### src/rtl/vga_host_ctrl.sv
// Host-bus bridge between an asynchronous 8-bit host port and a 16-bit VRAM request interface.
// Optional interrupt support is compiled in with the VGA_HOST_IRQ_EN macro.
module vga_host_ctrl #(
  parameter int ADDR_W      = 16,
  parameter int SYNC_STAGES = 2,
  parameter int INC_STEP    = 1
) (
  input  logic              clk,
  input  logic              rst,
  input  logic              nrd,
  input  logic              nwr,
  input  logic              ncs,
  input  logic [3:0]        ext_address,
  input  logic [7:0]        ext_data_in,
  output logic [7:0]        ext_data_out,
  output logic              int_req,
  input  logic              int_ack,
  output logic [1:0]        int_cmd,
  output logic [ADDR_W-1:0] int_address,
  output logic [15:0]       int_data_out,
  input  logic [15:0]       int_data_in,
  output logic              wait_sig,
  output logic              int_sig
);

  localparam int NB   = (ADDR_W + 7) / 8;
  localparam int PADW = NB * 8;
  localparam logic [1:0]        PTR_LAST = 2'(NB - 1);
  localparam logic [ADDR_W-1:0] STEP     = ADDR_W'(INC_STEP);
  localparam logic [1:0] CMD_NONE = 2'd0;
  localparam logic [1:0] CMD_RD   = 2'd1;
  localparam logic [1:0] CMD_WR   = 2'd2;
  localparam logic [1:0] CMD_CLR  = 2'd3;

  typedef enum logic [1:0] {IDLE = 2'd0, REQ = 2'd1, PEND = 2'd2} state_t;

  state_t              state;
  logic [SYNC_STAGES-1:0] rd_sync, wr_sync, cs_sync;
  logic                rd_prev, wr_prev;
  logic [ADDR_W-1:0]   addr;
  logic [1:0]          ptr;
  logic [7:0]          def_col, last_col;
  logic                pend_vld;
  logic [1:0]          pend_cmd;
  logic [7:0]          pend_data;
  logic [1:0]          irq_en;
  logic                irq_pend;

  logic                rd_fall, wr_fall, acc, is_rd, clr_acc, req_acc, busy;
  logic [1:0]          acc_cmd;
  logic [PADW-1:0]     addr_pad, addr_ins;
  logic [7:0]          addr_byte, rd_byte;

  // strobe synchronisers plus one extra stage for edge detection
  always_ff @(posedge clk) begin
    if (rst) begin
      rd_sync <= '1;
      wr_sync <= '1;
      cs_sync <= '1;
      rd_prev <= 1'b1;
      wr_prev <= 1'b1;
    end else begin
      rd_sync <= {rd_sync[SYNC_STAGES-2:0], nrd};
      wr_sync <= {wr_sync[SYNC_STAGES-2:0], nwr};
      cs_sync <= {cs_sync[SYNC_STAGES-2:0], ncs};
      rd_prev <= rd_sync[SYNC_STAGES-1];
      wr_prev <= wr_sync[SYNC_STAGES-1];
    end
  end

  // access decode: exactly one strobe falling with chip select low
  always_comb begin
    rd_fall = rd_prev & ~rd_sync[SYNC_STAGES-1];
    wr_fall = wr_prev & ~wr_sync[SYNC_STAGES-1];
    acc     = (rd_fall ^ wr_fall) & ~cs_sync[SYNC_STAGES-1];
    is_rd   = rd_fall;
    busy    = (state != IDLE);
    clr_acc = acc && !is_rd && (ext_address == 4'd0) && (ext_data_in == 8'h80);
    req_acc = clr_acc || (acc && (ext_address == 4'd2));
    if (clr_acc) begin
      acc_cmd = CMD_CLR;
    end else if (is_rd) begin
      acc_cmd = CMD_RD;
    end else begin
      acc_cmd = CMD_WR;
    end
  end

  // byte-lane view of the address register and host readback mux
  always_comb begin
    addr_pad = '0;
    addr_pad[ADDR_W-1:0] = addr;
    addr_ins  = addr_pad;
    addr_byte = 8'h00;
    for (int i = 0; i < NB; i++) begin
      addr_ins[i*8 +: 8] = (ptr == 2'(i)) ? ext_data_in : addr_pad[i*8 +: 8];
      addr_byte = (ptr == 2'(i)) ? addr_pad[i*8 +: 8] : addr_byte;
    end
    case (ext_address)
      4'd0:    rd_byte = {busy, irq_pend, 6'b000000};
      4'd1:    rd_byte = addr_byte;
      4'd3:    rd_byte = def_col;
      4'd4:    rd_byte = last_col;
      4'd5:    rd_byte = {6'b000000, irq_en};
      default: rd_byte = 8'h00;
    endcase
  end

  // register file, pending slot and request FSM
  always_ff @(posedge clk) begin
    if (rst) begin
      state        <= IDLE;
      int_req      <= 1'b0;
      int_cmd      <= CMD_NONE;
      int_address  <= '0;
      int_data_out <= 16'h0000;
      ext_data_out <= 8'h00;
      wait_sig     <= 1'b0;
      addr         <= '0;
      ptr          <= 2'd0;
      def_col      <= 8'h70;
      last_col     <= 8'h00;
      pend_vld     <= 1'b0;
      pend_cmd     <= CMD_NONE;
      pend_data    <= 8'h00;
    end else begin
      if (acc) begin
        if (ext_address == 4'd1) begin
          ptr <= (ptr == PTR_LAST) ? 2'd0 : ptr + 2'd1;
        end else begin
          ptr <= 2'd0;
        end
        if (is_rd) begin
          case (ext_address)
            4'd0, 4'd1, 4'd3, 4'd4, 4'd5: ext_data_out <= rd_byte;
            default: ;
          endcase
        end else begin
          case (ext_address)
            4'd1:    addr    <= addr_ins[ADDR_W-1:0];
            4'd3:    def_col <= ext_data_in;
            default: ;
          endcase
        end
      end
      // a memory access arriving while busy parks in the single pending slot
      if (req_acc && busy && !pend_vld) begin
        pend_vld  <= 1'b1;
        pend_cmd  <= acc_cmd;
        pend_data <= ext_data_in;
        wait_sig  <= 1'b1;
      end
      case (state)
        IDLE: begin
          if (req_acc) begin
            state        <= REQ;
            int_req      <= 1'b1;
            int_cmd      <= acc_cmd;
            int_address  <= clr_acc ? '0 : addr;
            int_data_out <= (acc_cmd == CMD_WR) ? {def_col, ext_data_in} : 16'h0000;
          end
        end
        REQ: begin
          if (int_ack) begin
            int_req <= 1'b0;
            int_cmd <= CMD_NONE;
            case (int_cmd)
              CMD_RD: begin
                ext_data_out <= int_data_in[7:0];
                last_col     <= int_data_in[15:8];
                addr         <= addr + STEP;
              end
              CMD_WR:  addr <= addr + STEP;
              CMD_CLR: addr <= '0;
              default: ;
            endcase
            state <= (pend_vld || req_acc) ? PEND : IDLE;
          end
        end
        PEND: begin
          state        <= REQ;
          int_req      <= 1'b1;
          int_cmd      <= pend_cmd;
          int_address  <= (pend_cmd == CMD_CLR) ? '0 : addr;
          int_data_out <= (pend_cmd == CMD_WR) ? {def_col, pend_data} : 16'h0000;
          pend_vld     <= 1'b0;
          wait_sig     <= 1'b0;
        end
        default: state <= IDLE;
      endcase
    end
  end

`ifdef VGA_HOST_IRQ_EN
  logic done_clr, done_dat, irq_wr;
  assign done_clr = (state == REQ) && int_ack && (int_cmd == CMD_CLR);
  assign done_dat = (state == REQ) && int_ack && ((int_cmd == CMD_RD) || (int_cmd == CMD_WR));
  assign irq_wr   = acc && !is_rd && (ext_address == 4'd5);

  // completion interrupts; a clear request from the host wins over a same-cycle event
  always_ff @(posedge clk) begin
    if (rst) begin
      irq_en   <= 2'b00;
      irq_pend <= 1'b0;
      int_sig  <= 1'b0;
    end else begin
      if ((done_clr && irq_en[0]) || (done_dat && irq_en[1])) begin
        irq_pend <= 1'b1;
        int_sig  <= 1'b1;
      end
      if (irq_wr) begin
        irq_en <= ext_data_in[1:0];
        if (ext_data_in[7]) begin
          irq_pend <= 1'b0;
          int_sig  <= 1'b0;
        end
      end
    end
  end
`else
  assign irq_en   = 2'b00;
  assign irq_pend = 1'b0;
  assign int_sig  = 1'b0;
`endif

endmodule

### config.mk
export PLATFORM = asap7
export DESIGN_NAME = vga_host_ctrl
export DESIGN_NICKNAME = d
export VERILOG_FILES = /design/src/rtl/vga_host_ctrl.sv
export SDC_FILE = /design/constraint.sdc
export NUM_CORES = 1
export LEC_CHECK = 0
export BUFFER_PORTS_ARGS = -buffer_cell BUFx4_ASAP7_75t_R
export CAP_MARGIN = 20
export CORE_MARGIN = 1.2
export CORE_UTILIZATION = 50
export CORNER = WC
export DETAILED_ROUTE_END_ITERATION = 7
export GPL_ROUTABILITY_DRIVEN = 0
export MAX_ROUTING_LAYER = M5
export PLACE_DENSITY_LB_ADDON = 0.3
export SYNTH_ARGS = -nofsm -noshare
export SYNTH_HDL_FRONTEND = slang
export SYNTH_SLANG_ARGS = --single-unit
export TNS_END_PERCENT = 50
### constraint.sdc
# times in ps, capacitances in fF
create_clock -name clk -period 870 [get_ports clk]
set_input_delay 0 -clock clk [delete_from_list [all_inputs] [get_ports clk]]
set_output_delay 0 -clock clk [all_outputs]
set_load 0.5 [all_outputs]
# After elaboration in Yosys (flattened, before gate mapping)
# Cells that the tools add are included.
[op_classes] addsub=2 mul=0 div=0 order_cmp=0 eq_ne=17 shift=0 n_mux=39 n_bitwise=8 n_reduce_logical=24
[op_table] op="2-to-1 mux 16 bit" count=11
[op_table] op="case mux 16 bit (2 select lines)" count=3
[op_table] op="2-to-1 mux 8 bit" count=10
[op_table] op="case mux 8 bit (4 select lines)" count=1
[op_table] op="2-to-1 mux 2 bit" count=9
[op_table] op="adder 16 x 1 -> 16 bit, second input constant" count=1
[op_table] op="equality test 2 bit, second input constant" count=6
[op_table] op="case mux 2 bit (3 select lines)" count=2
[op_table] op="AND reduction 3 bit" count=3
[op_table] op="equality test 4 x 2 -> 1 bit, second input constant" count=2
[op_table] op="equality test 4 x 3 -> 1 bit, second input constant" count=2
[op_table] op="equality test 8 bit, second input constant" count=1
[op_table] op="equality test 2 x 1 -> 1 bit, second input constant" count=3
[op_table] op="logical AND 1 bit" count=6
[op_table] op="OR reduction 5 bit" count=1
[op_table] op="equality test 4 x 1 -> 1 bit, second input constant" count=1
[op_table] op="logical NOT 2 bit" count=2
[op_table] op="logical NOT 4 bit" count=1
[op_table] op="!= test 2 bit, second input constant" count=2
[op_table] op="NOT 1 bit" count=4
[op_table] op="AND reduction 2 bit" count=2
[op_table] op="nonzero test 2 bit" count=2
[op_table] op="OR reduction 2 bit" count=2
[op_table] op="bitwise AND 1 bit" count=3
[op_table] op="7 further kinds" count=10
[word_totals] regBits=98 latch_bits=0 mem_bits_rw=0 romBits=0 input_bits=34 output_inout_bits=45 wordCells=108 mem_count=0

# Depth between registers and ports, before layout
# Gate-level depths: netlist of the first run.
[depth] ltp_word=12 mapped_depth=9 mapped_depth_nobuf=6

# Worst setup path before layout of the first run
# OpenSTA, ideal clock, no wires.
[synth_timing] path_type="reg2reg" from="register addr[2]" to="register addr[14]" setup_ps=27.6 t_arrival_ps=506.8 required_time_ps=842.4 path_slack_ps=335.6 stages_incl_launch_ff=7 n_path_buf=0 period_less_slack_ps=534.4 path_cell_list="DFFHQNx1 -> OR5x2 -> OR5x2 -> OR4x1 -> XOR2x2 -> AO32x1 -> AND2x4"
[synth_via] elab_chain_len=4
[synth_lines] element="start: declaration" line_no="40" source="logic [ADDR_W-1:0] addr;"
[synth_lines] element="start signal: assignment" line_no="140" source="4'd1: addr <= addr_ins[ADDR_W-1:0];"
[synth_lines] element="start signal: assignment" line_no="171" source="addr <= addr + STEP;"
[synth_lines] element="start signal: assignment" line_no="173" source="CMD_WR: addr <= addr + STEP;"
[synth_lines] element="adder 16 x 1 -> 16 bit" line_no="171, 173"
[synth_lines] element="case mux 16 bit (2 select lines)" line_no="167" source="case (int_cmd)"
[synth_lines] element="2-to-1 mux 16 bit" line_no="164" source="if (int_ack) begin"
[synth_lines] element="2-to-1 mux 16 bit" line_no="153" source="case (state)"
# Every way passes these cells.
# A chain may end at the register's enable or synchronous reset.

# Worst setup path in the final report of the first run
[layout_timing] from="register state[1]" to="register ext_data_out[3]"
[layout_via] elab_chain_len=2
[layout_lines] element="start: declaration" line_no="37" source="state_t state;"
[layout_lines] element="start signal: assignment" line_no="177" source="state <= (pend_vld || req_acc) ? PEND : IDLE;"
[layout_lines] element="equality test 2 x 1 -> 1 bit" line_no="153"
[layout_lines] element="2-to-1 mux 8 bit" line_no="153"
[layout_lines] element="end signal: assignment" line_no="135" source="4'd0, 4'd1, 4'd3, 4'd4, 4'd5: ext_data_out <= rd_byte;"
[layout_lines] element="end signal: assignment" line_no="169" source="ext_data_out <= int_data_in[7:0];"
[layout_lines] element="end: declaration" line_no="15" source="output logic [7:0] ext_data_out,"
# Every way passes these cells.

==> results of run 1 <==
through the flow:
step | power [mW] | instance area, um2 | hold slack [ps] | setup slack, ps
6_report | 0.186 | 86.3 | 8.94 | 275
4_1_cts | 0.185 | 85.8 | 0.0831 | 286
3_5_place_dp | 0.121 | 79.0 | 53.6 | 311
5_1_grt | 0.190 | 86.3 | 2.32 | 262
2_1_floorplan | 0.116 | 73.8 | 12.2 | 336
3_3_place_gp | 0.121 | 79.0 | 53.4 | 318
power breakdown:
part / internal, mW / leakage, nW / switching (mW)
combinational: 0.00759 / 965 / 0.00722
clock: 0.0313 / 33.7 / 0.0333
sequential: 0.105 / 254 / 0.000402
total: 0.143 / 1250 / 0.0410
routing by layer:
metal	vias up	track usage, %	routed length [um]
M7	-	-	0
M6	0	-	0
M4	77	2.56	147
M1	2204	-	-
M2	3041	21.6	606
M5	0	3.53	61
M3	324	20.5	871
state kept, by name (all words and copies together), names as in the netlist:
register,cells
state,2
last_col,8
pend_data,8
cs_sync,2
ext_data_out,8
addr,16
int_address,16
int_data_out,16
rd_prev,1
pend_cmd,2
int_req,1
pend_vld,1
ptr,2
wr_sync,2
wr_prev,1
int_cmd,2
def_col,8
rd_sync,2
cell usage after synthesis (2+ instances only):
cell	count	share of area (%)
AND5x1	2	0.32
AOI221x1	8	2.2
OR2x2	16	1.9
DFFHQNx1	98	39
AND2x2	8	0.95
NAND2x1	64	7.6
BUFx3	3	0.36
OR4x1	6	0.83
AND3x1	29	3.4
BUFx2	67	6.6
OR5x1	4	0.63
NOR3x1	2	0.43
OR3x1	12	1.4
AO33x2	3	0.59
AO222x2	8	1.9
OA21x2	25	3.5
INVx1	75	4.4
AOI211x1	6	1.4
OAI21x1	13	2.1
AND4x1	5	0.69
AO21x1	26	3.1
XOR2x2	3	0.65
OR5x2	2	0.36
AO32x1	14	2.2
OA222x2	8	1.9
OA211x2	46	7.3
NOR2x1	21	2.5
kinds of logic (layout without fill, tap and decap cells):
family                    after synthesis  after routing
and+or+nand+nor                       173            173
DFF                                    98             98
xor gates and xnor gates                3              3
AOI/OAI and AO/OA                     163            163
buffers and inverters                 146            243
other                                   1              1
worst max path at each step:
stage | cells after the start | startpoint | slack [ps] | to
final | 6 | state[1] | 275 | ext_data_out[3]
after global placement | 6 | addr[0] | 318 | addr[14]
after floorplan | 6 | addr[2] | 336 | addr[14]
after global routing | 6 | state[1] | 262 | ext_data_out[2]
after CTS | 6 | state[1] | 286 | ext_data_out[3]
after detailed placement | 6 | addr[0] | 311 | addr[14]
critical path, cell delays in order (launching register included):
cell and delay, ps:
DFFHQNx1 111, INVx1 52, OR3x1 68, OR3x1 126, OA211x2 130, AO222x2 72
BUFx2 32
area by class of cell:
cell class,instances,area share [%]
Multi-Input combinational cell,339,42.4
Sequential cell,98,33.1
Timing Repair Buffer,153,15.5
Inverter,75,3.82
Tap cell,88,2.97
Clock buffer,15,2.18
Tie cell,1,0.0507
==> flow_summary.yaml, run 1 <==
status:
  run_status: "finished clean"
grt:
  grt_max_degree: 64
  grt.overflow.total: 0
  grt_use_total_pct: 12.9
  grt_pass1_wl_um: 2680
  grt_pass1_vias: 5265
detailed_routing:
  vias: 5646
  wl_um: 1690
  drcViolationCount: 0
  drtIter0Drc: 175
  viasPerCell: 7.34
  first_pass_iters: 4
  ant_nets: 0
  wire_per_inst_um: 2.19
hold_path:
  hold_depth: 4
  min_to: "last_col[2]"
  hp-start: "int_data_in[10]"
  hold_path_class: "in2reg"
clock_network:
  clk_pin_slew_ps: 43
  ctsResizeCount: 0
  cts_buffers: 9
  clock-root-buffer: "BUFx4"
  ctsHoldBuffers: 68
  cts_buffer_depth: 2
  clkLatencyLatePin_ps: 99
  clock-sinks: 98
  cts_tree: "built"
  postCtsSetupBuffers: 0
  htreeDepth: 3
yosys:
  synth-xor-area-share_pct: 0.652
  synth_compound_area_share_pct: 27.5
  synth_comb_area_leader: "compound AO/OA/AOI/OAI gates"
  synthesis.nets: 618
  synthCells: 584
  avgSynthCellArea_um2: 0.126
  ys_seq_area_share_pct: 38.7
  synth-main-ff-cell: "DFFHQNx1"
  async_flop_share_pct: 0
  yosysWarnings: 1
  synth_adder_area_share_pct: 0
  synth_cell_types: 37
  syn_area_um2: 73.8
  ys_ff_latch: 98
  synthSimpleGateAreaFrac_pct: 21.5
critical_path:
  r2r-end: "ext_data_out[3]"
  cp-end-kind: "flip-flop"
  r2r_start: "state[1]"
  cp.required_ps: 969
  r2r_slack_ps: 275
  ff2ff_path_depth: 6
  worst_setup_path_start_kind: "flip-flop"
  cp_max_fo: 19
  arrival_ps: 694
  crit_type: "reg2reg"
final_layout:
  area_growth_pct: 17.1
  fill_cells: 752
  diodes: 0
  nNetsFinal: 711
  layout_common_cells: "98 x DFFHQNx1, 86 x BUFx4, 77 x BUFx2"
  multi_input_area_um2: 36.6
  fin_cells: 769
  layout-drive-gt1-share_pct: 42.9
  ff_latch_area_um2: 28.6
  fin_util_pct: 60.1
  final_common_cell: "DFFHQNx1"
timing:
  fin_crit_sh_pct: 68.4
  relSlewSlack_pct: 16.1
  finalHoldViolations: 0
  worstMarginPinSlew_ps: 268
  tns_ps: 0
  min_period_ps: 595
  skew_ps: 7.79
  finalSetupViolCount: 0
  rsz0062_at_grt: "no"
  final_max_slew_viol_count: 0
  max_clock_freq_mhz: 1680
place:
  post-dp-hpwl_um: 1160
  dpl.cell_count: 679
  io_buffers: 77
floorplan:
  die_h_um: 14.5
  core_area_um2: 144
  initial_utilization_pct: 51.3
  rows: 44
  ios: 79
  die_w_um: 14.5
  die-area_um2: 212
pwr:
  ir_drop_mv: 0.695
  p_per_area_nw_per_um2: 2150
  leakage_nw: 1250
run:
  drv_cap: 0
(Power assumes the default switching activity.)
==> inputs of run 2 (changes only) <==
==> constraint.sdc (replaced) <==
# times in ps, capacitances in fF
create_clock -name clk -period 490 [get_ports clk]
set_input_delay 0 -clock clk [delete_from_list [all_inputs] [get_ports clk]]
set_output_delay 0 -clock clk [all_outputs]
set_load 0.5 [all_outputs]
==> run 2 against run 1 <==
- count of clock-buffer cells in the layout is the same
- clock skew decreased by 0.98 ps
- register-to-register slack got worse by 270 ps
- cell count is 5.2% higher
- maximum frequency is 24% higher
- largest cell class unchanged
==> flow_summary.yaml, run 2 (synthesis results as in run 1) <==
timing:
  min_period_ps: 481
  worstMarginPinSlew_ps: 207
  finalSetupViolCount: 0
  skew_ps: 6.82
  max_clock_freq_mhz: 2080
  fin_crit_sh_pct: 98.1
  relSlewSlack_pct: 35.2
  rsz0062_at_grt: "no"
  final_max_slew_viol_count: 0
  finalHoldViolations: 0
final_layout:
  multi_input_area_um2: 36.6
  reg_top3: "addr: 16 flops, int_address: 16 flops, int_data_out: 16 flops"
  diodes: 0
  layout_common_cells: "110 x BUFx2, 98 x DFFHQNx1, 86 x BUFx4"
  fin_util_pct: 62.5
  fill_cells: 733
  final_common_cell: "BUFx2"
  layout-drive-gt1-share_pct: 46.0
  nNetsFinal: 750
  area_growth_pct: 21.8
  ff_latch_area_um2: 28.6
critical_path:
  cp-end-kind: "flip-flop"
  crit_type: "reg2reg"
  arrival_ps: 563
  r2r_start: "addr[4]"
  crit_start: "addr[4]"
  cp.required_ps: 572
  worst_setup_path_start_kind: "flip-flop"
  cp_max_fo: 3
floorplan:
  die_h_um: 14.5
  die_w_um: 14.5
  ios: 79
  die-area_um2: 212
  initial_utilization_pct: 51.3
  core_area_um2: 144
  rows: 44
detailed_routing:
  wl_um: 1670
  drtIter0Drc: 154
  ant_nets: 0
  first_pass_iters: 4
  vias: 5748
  viasPerCell: 7.11
  wire_per_inst_um: 2.06
  drcViolationCount: 0
grt:
  grt_pass1_vias: 5482
  grt_pass1_wl_um: 2640
  grt.overflow.total: 0
  grt_use_total_pct: 12.6
  grt_max_degree: 41
pwr:
  p_per_area_nw_per_um2: 3870
  leakage_nw: 1330
  p_total_mw: 0.348
  ir_drop_mv: 1.34
clock_network:
  cts_buffer_depth: 2
  clkLatencyLatePin_ps: 97
  clk_pin_slew_ps: 43
  ctsResizeCount: 0
  clock-sinks: 98
  cts_buffers: 9
  clock-root-buffer: "BUFx4"
  htreeDepth: 3
  cts_tree: "built"
status:
  run_status: "finished clean"
place:
  post-dp-hpwl_um: 1210
  io_buffers: 77
hold_path:
  hold_path_class: "in2reg"
  hp-start: "ext_data_in[2]"
run:
  drv_cap: 0
run 2: stage by stage:
step | cell area (um2) | worst slack [ps] | TNS (ps) | hold WS, ps | cells
6_report | 89.9 | 9.28 | 0 | 6.00 | 809
5_1_grt | 89.9 | 1.11 | 0 | 0.590 | 809
4_1_cts | 89.2 | 10.6 | 0 | 0.333 | 800
3_5_place_dp | 81.7 | 10.4 | 0 | 53.6 | 713
3_3_place_gp | 81.7 | 15.4 | 0 | 53.4 | 713
2_1_floorplan | 73.8 | -44.4 | -57.5 | 12.2 | 584
run 2: worst max-delay path: stages (launching register included):
cell and delay [ps]:
DFFHQNx1 87, OR5x2 91, OR5x2 89, OR4x1 69, BUFx2 40, OAI21x1 18
AND3x1 42, OA21x2 31
run 2: repair_timing:
item	4_1_cts	5_1_grt
hold buffers	71	8
endpoints found under the hold margin	56	8
setup buffers	0	1
endpoints found under the setup margin	0	1
run 2: metal layers:
layer,global-route usage (%),wire [um]
M4,1.91,148
M6,-,0
M7,-,0
M2,21.6,607
M3,19.9,847
M5,3.49,63
run 2: cell type report:
class | count | share of cell area, %
Multi-Input combinational cell | 339 | 40.7
Sequential cell | 98 | 31.8
Timing Repair Buffer | 192 | 18.3
Inverter | 75 | 3.67
Tap cell | 88 | 2.86
Clock buffer | 15 | 2.56
Clock inverter | 1 | 0.0811
Tie cell | 1 | 0.0487
run 2: path summary, 6_finish.rpt:
| path | endpoint | slack (ps) | cells after the start |
|---|---|---|---|
| max | addr[15] | 9 | 7 |
| min | addr[10] | 6 | 4 |
| max reg2reg | addr[15] | 9 | 7 |
| min reg2reg | wr_sync[1] | 63 | 1 |
run 2: power breakdown:
part	leakage (nW)	internal (mW)	switching [mW]
Clock	44.7	0.0725	0.0610
Sequential	254	0.186	0.000614
Combinational	1040	0.0142	0.0128
==> inputs of run 3 (changes only) <==
--- a/config.mk
+++ b/config.mk
@@ -5,6 +5,7 @@
 export SDC_FILE = /design/constraint.sdc
 export NUM_CORES = 1
 export LEC_CHECK = 0
+export ABC_AREA = 1
 export BUFFER_PORTS_ARGS = -buffer_cell BUFx4_ASAP7_75t_R
 export CAP_MARGIN = 20
 export CORE_MARGIN = 1.2
@@ -14,6 +15,7 @@
 export GPL_ROUTABILITY_DRIVEN = 0
 export MAX_ROUTING_LAYER = M5
 export PLACE_DENSITY_LB_ADDON = 0.3
+export SKIP_CTS_REPAIR_TIMING = 1
 export SYNTH_ARGS = -nofsm -noshare
 export SYNTH_HDL_FRONTEND = slang
 export SYNTH_SLANG_ARGS = --single-unit
==> run 3 against run 2 <==
- clock skew grew 4.5 ps
- power down 5.6%
- clock power decreased by 18%
- design area grew 13%
- hold slack lost 1.8 ps
- critical path depth grew 4
- worst setup slack better by 13 ps
- maximum frequency rose by 2.8%
- synthesized area rose by 13%
- largest cell class unchanged
- largest power group unchanged
==> flow_summary.yaml, run 3 <==
status:
  run_status: "finished clean"
clock_network:
  clk_pin_slew_ps: 54
  clkLatencyLatePin_ps: 104
  cts_tree: "built"
  cts_buffers: 9
  htreeDepth: 3
  cts_buffer_depth: 2
  clock-sinks: 98
  clock-root-buffer: "BUFx4"
yosys:
  synth_top_cell_area_share_pct: 34.4
  synthTopCellsByCount: "116 x INVx1, 98 x DFFHQNx1, 98 x NOR2x1, 65 x AO21x1, 51 x OA21x2"
  synth.area.top_cells: "DFFHQNx1 34%, NOR2x1 10%, AO21x1 6.8%"
  synth_most_common_cell: "INVx1"
  yosysWarnings: 1
  synth-main-ff-cell: "DFFHQNx1"
  async_flop_share_pct: 0
  syn_area_um2: 83.1
  avgSynthCellArea_um2: 0.116
  synth_cell_types: 30
  synthCells: 718
  ys_ff_latch: 98
  ys_seq_area_share_pct: 34.4
  synthesis.nets: 752
  yosysTopAreaCell: "DFFHQNx1"
timing:
  worstMarginPinSlew_ps: 180
  skew_ps: 11.3
  rsz0062_at_grt: "no"
  fin_crit_sh_pct: 95.4
  min_period_ps: 468
  relSlewSlack_pct: 43.8
  finalHoldViolations: 0
  finalSetupViolCount: 0
  max_clock_freq_mhz: 2140
  tns_ps: 0
  final_max_slew_viol_count: 0
final_layout:
  nNetsFinal: 912
  area_growth_pct: 22.2
  final_common_cell: "INVx1"
  layout_common_cells: "115 x INVx1, 99 x BUFx2, 98 x NOR2x1, 98 x DFFHQNx1, 86 x BUFx4"
  reg_top3: "addr: 16 flops, int_address: 16 flops, int_data_out: 16 flops"
  diodes: 0
  layout-drive-gt1-share_pct: 36.2
critical_path:
  cp-end-kind: "flip-flop"
  worst_path_max_delay_cell: "DFFHQNx1"
  cp_max_fo: 18
  worst_setup_path_start_kind: "flip-flop"
  crit_family: "simple AND/OR/NAND/NOR gates"
  cp.required_ps: 567
  crit_type: "reg2reg"
  path_cells: "INVx2, NOR2x1, NAND3x2, NOR2x2, NAND2x2, NAND2x2, OAI21x1, BUFx6f, BUFx3, OAI21x1, AOI21x1"
  critPathMaxStageDelay_ps: 108
  arrival_ps: 544
  critical_path_buf_inv_count: 3
floorplan:
  die-area_um2: 234
  core_area_um2: 162
  rows: 47
  ios: 79
  die_w_um: 15.3
  initial_utilization_pct: 51.2
  die_h_um: 15.3
detailed_routing:
  viasPerCell: 6.39
  drcViolationCount: 0
  drtIter0Drc: 110
  ant_nets: 0
  wl_um: 1730
  vias: 6243
  wire_per_inst_um: 1.77
  first_pass_iters: 4
run:
  drv_cap: 0
pwr:
  p_total_mw: 0.328
  p_per_area_nw_per_um2: 3230
  ir_drop_mv: 1.50
  leakage_nw: 1540
hold_path:
  hold_path_class: "in2reg"
grt:
  grt_max_degree: 52
  grt_use_total_pct: 11.6
  grt.overflow.total: 0
  grt_pass1_wl_um: 2680
  grt_pass1_vias: 5658
place:
  post-dp-hpwl_um: 1290
  io_buffers: 77
[run 3: cell types whose count changed in the layout (fill, tap and decap cells not counted), moves of 10 or more]
cell / delta
AND2x2: +32
AO21x1: +39
AOI21x1: +46
BUFx2: -11
INVx1: +41
NAND2x1: -26
NOR2x1: +77
NOR2x2: +10
OA211x2: -46
OA21x2: +26
OAI21x1: +32
OR2x2: -13
[run 3: metrics by stage]
step | std cells | setup slack, ps | hold slack [ps] | instance area, um2 | utilization (%)
CTS | 895 | 23.4 | -67.1 | 95.6 | 58.8
floorplan | 718 | 35.9 | 10.5 | 83.1 | -
finish | 977 | 22.4 | 4.24 | 102 | 62.5
global placement | 879 | 44.9 | 51.8 | 92.8 | 57.2
global route | 977 | 1.61 | 2.89 | 102 | 62.5
detailed placement | 879 | 35.1 | 52.5 | 92.8 | 57.2
[run 3: final timing paths]
check | startpoint | end | slack (ps) | cells past startpoint
worst min register to register | cs_sync[0] | cs_sync[1] | 66 | 1
worst min-delay path | ext_data_in[1] | pend_data[1] | 4 | 5
worst max register to register | wr_sync[1] | int_data_out[1] | 22 | 11
worst max-delay path | wr_sync[1] | int_data_out[1] | 22 | 11
[run 3: worst register-to-register path: stages, from the launching register on]
cell	delay, ps
DFFHQNx1	108
INVx2	20
NOR2x1	26
NAND3x2	37
NOR2x2	35
NAND2x2	25
NAND2x2	21
OAI21x1	23
BUFx6f	43
BUFx3	57
OAI21x1	23
AOI21x1	25
[run 3: power by group]
part / switching [mW] / internal [mW]
clock: 0.0742 / 0.0354
sequential: 0.000676 / 0.186
combinational: 0.0152 / 0.0158
total: 0.0901 / 0.237
[run 3: cells by family (layout without fill, tap and decap cells)]
group	count (synthesis)	in the layout	synth area share, %
buffers and inverters	158	323	10.5
AND/OR/NAND/NOR	243	243	27.6
other	1	1	0.0527
flip-flops	98	98	34.4
AO/OA/AOI/OAI	218	218	27.5
[run 3: layout make-up]
cell class	instances	area, um2
Clock buffer	9	0.919
Clock inverter	7	1.82
Fill cell	854	60.9
Inverter	121	5.39
Multi-Input combinational cell	461	45.8
Sequential cell	98	28.6
Tap cell	94	2.74
Tie cell	1	0.0437
Timing Repair Buffer	186	16.3
[run 3: metal layers]
layer | part of all wire [%] | track usage [%] | wire length (um) | vias up
M4 | 8.6 | 2.16 | 149 | 48
M6 | 0 | - | 0 | 0
M7 | 0 | - | 0 | -
M2 | 39 | 20.5 | 675 | 3292
M3 | 50 | 17.8 | 865 | 303
M1 | - | - | - | 2600
M5 | 2.5 | 2.61 | 43 | 0
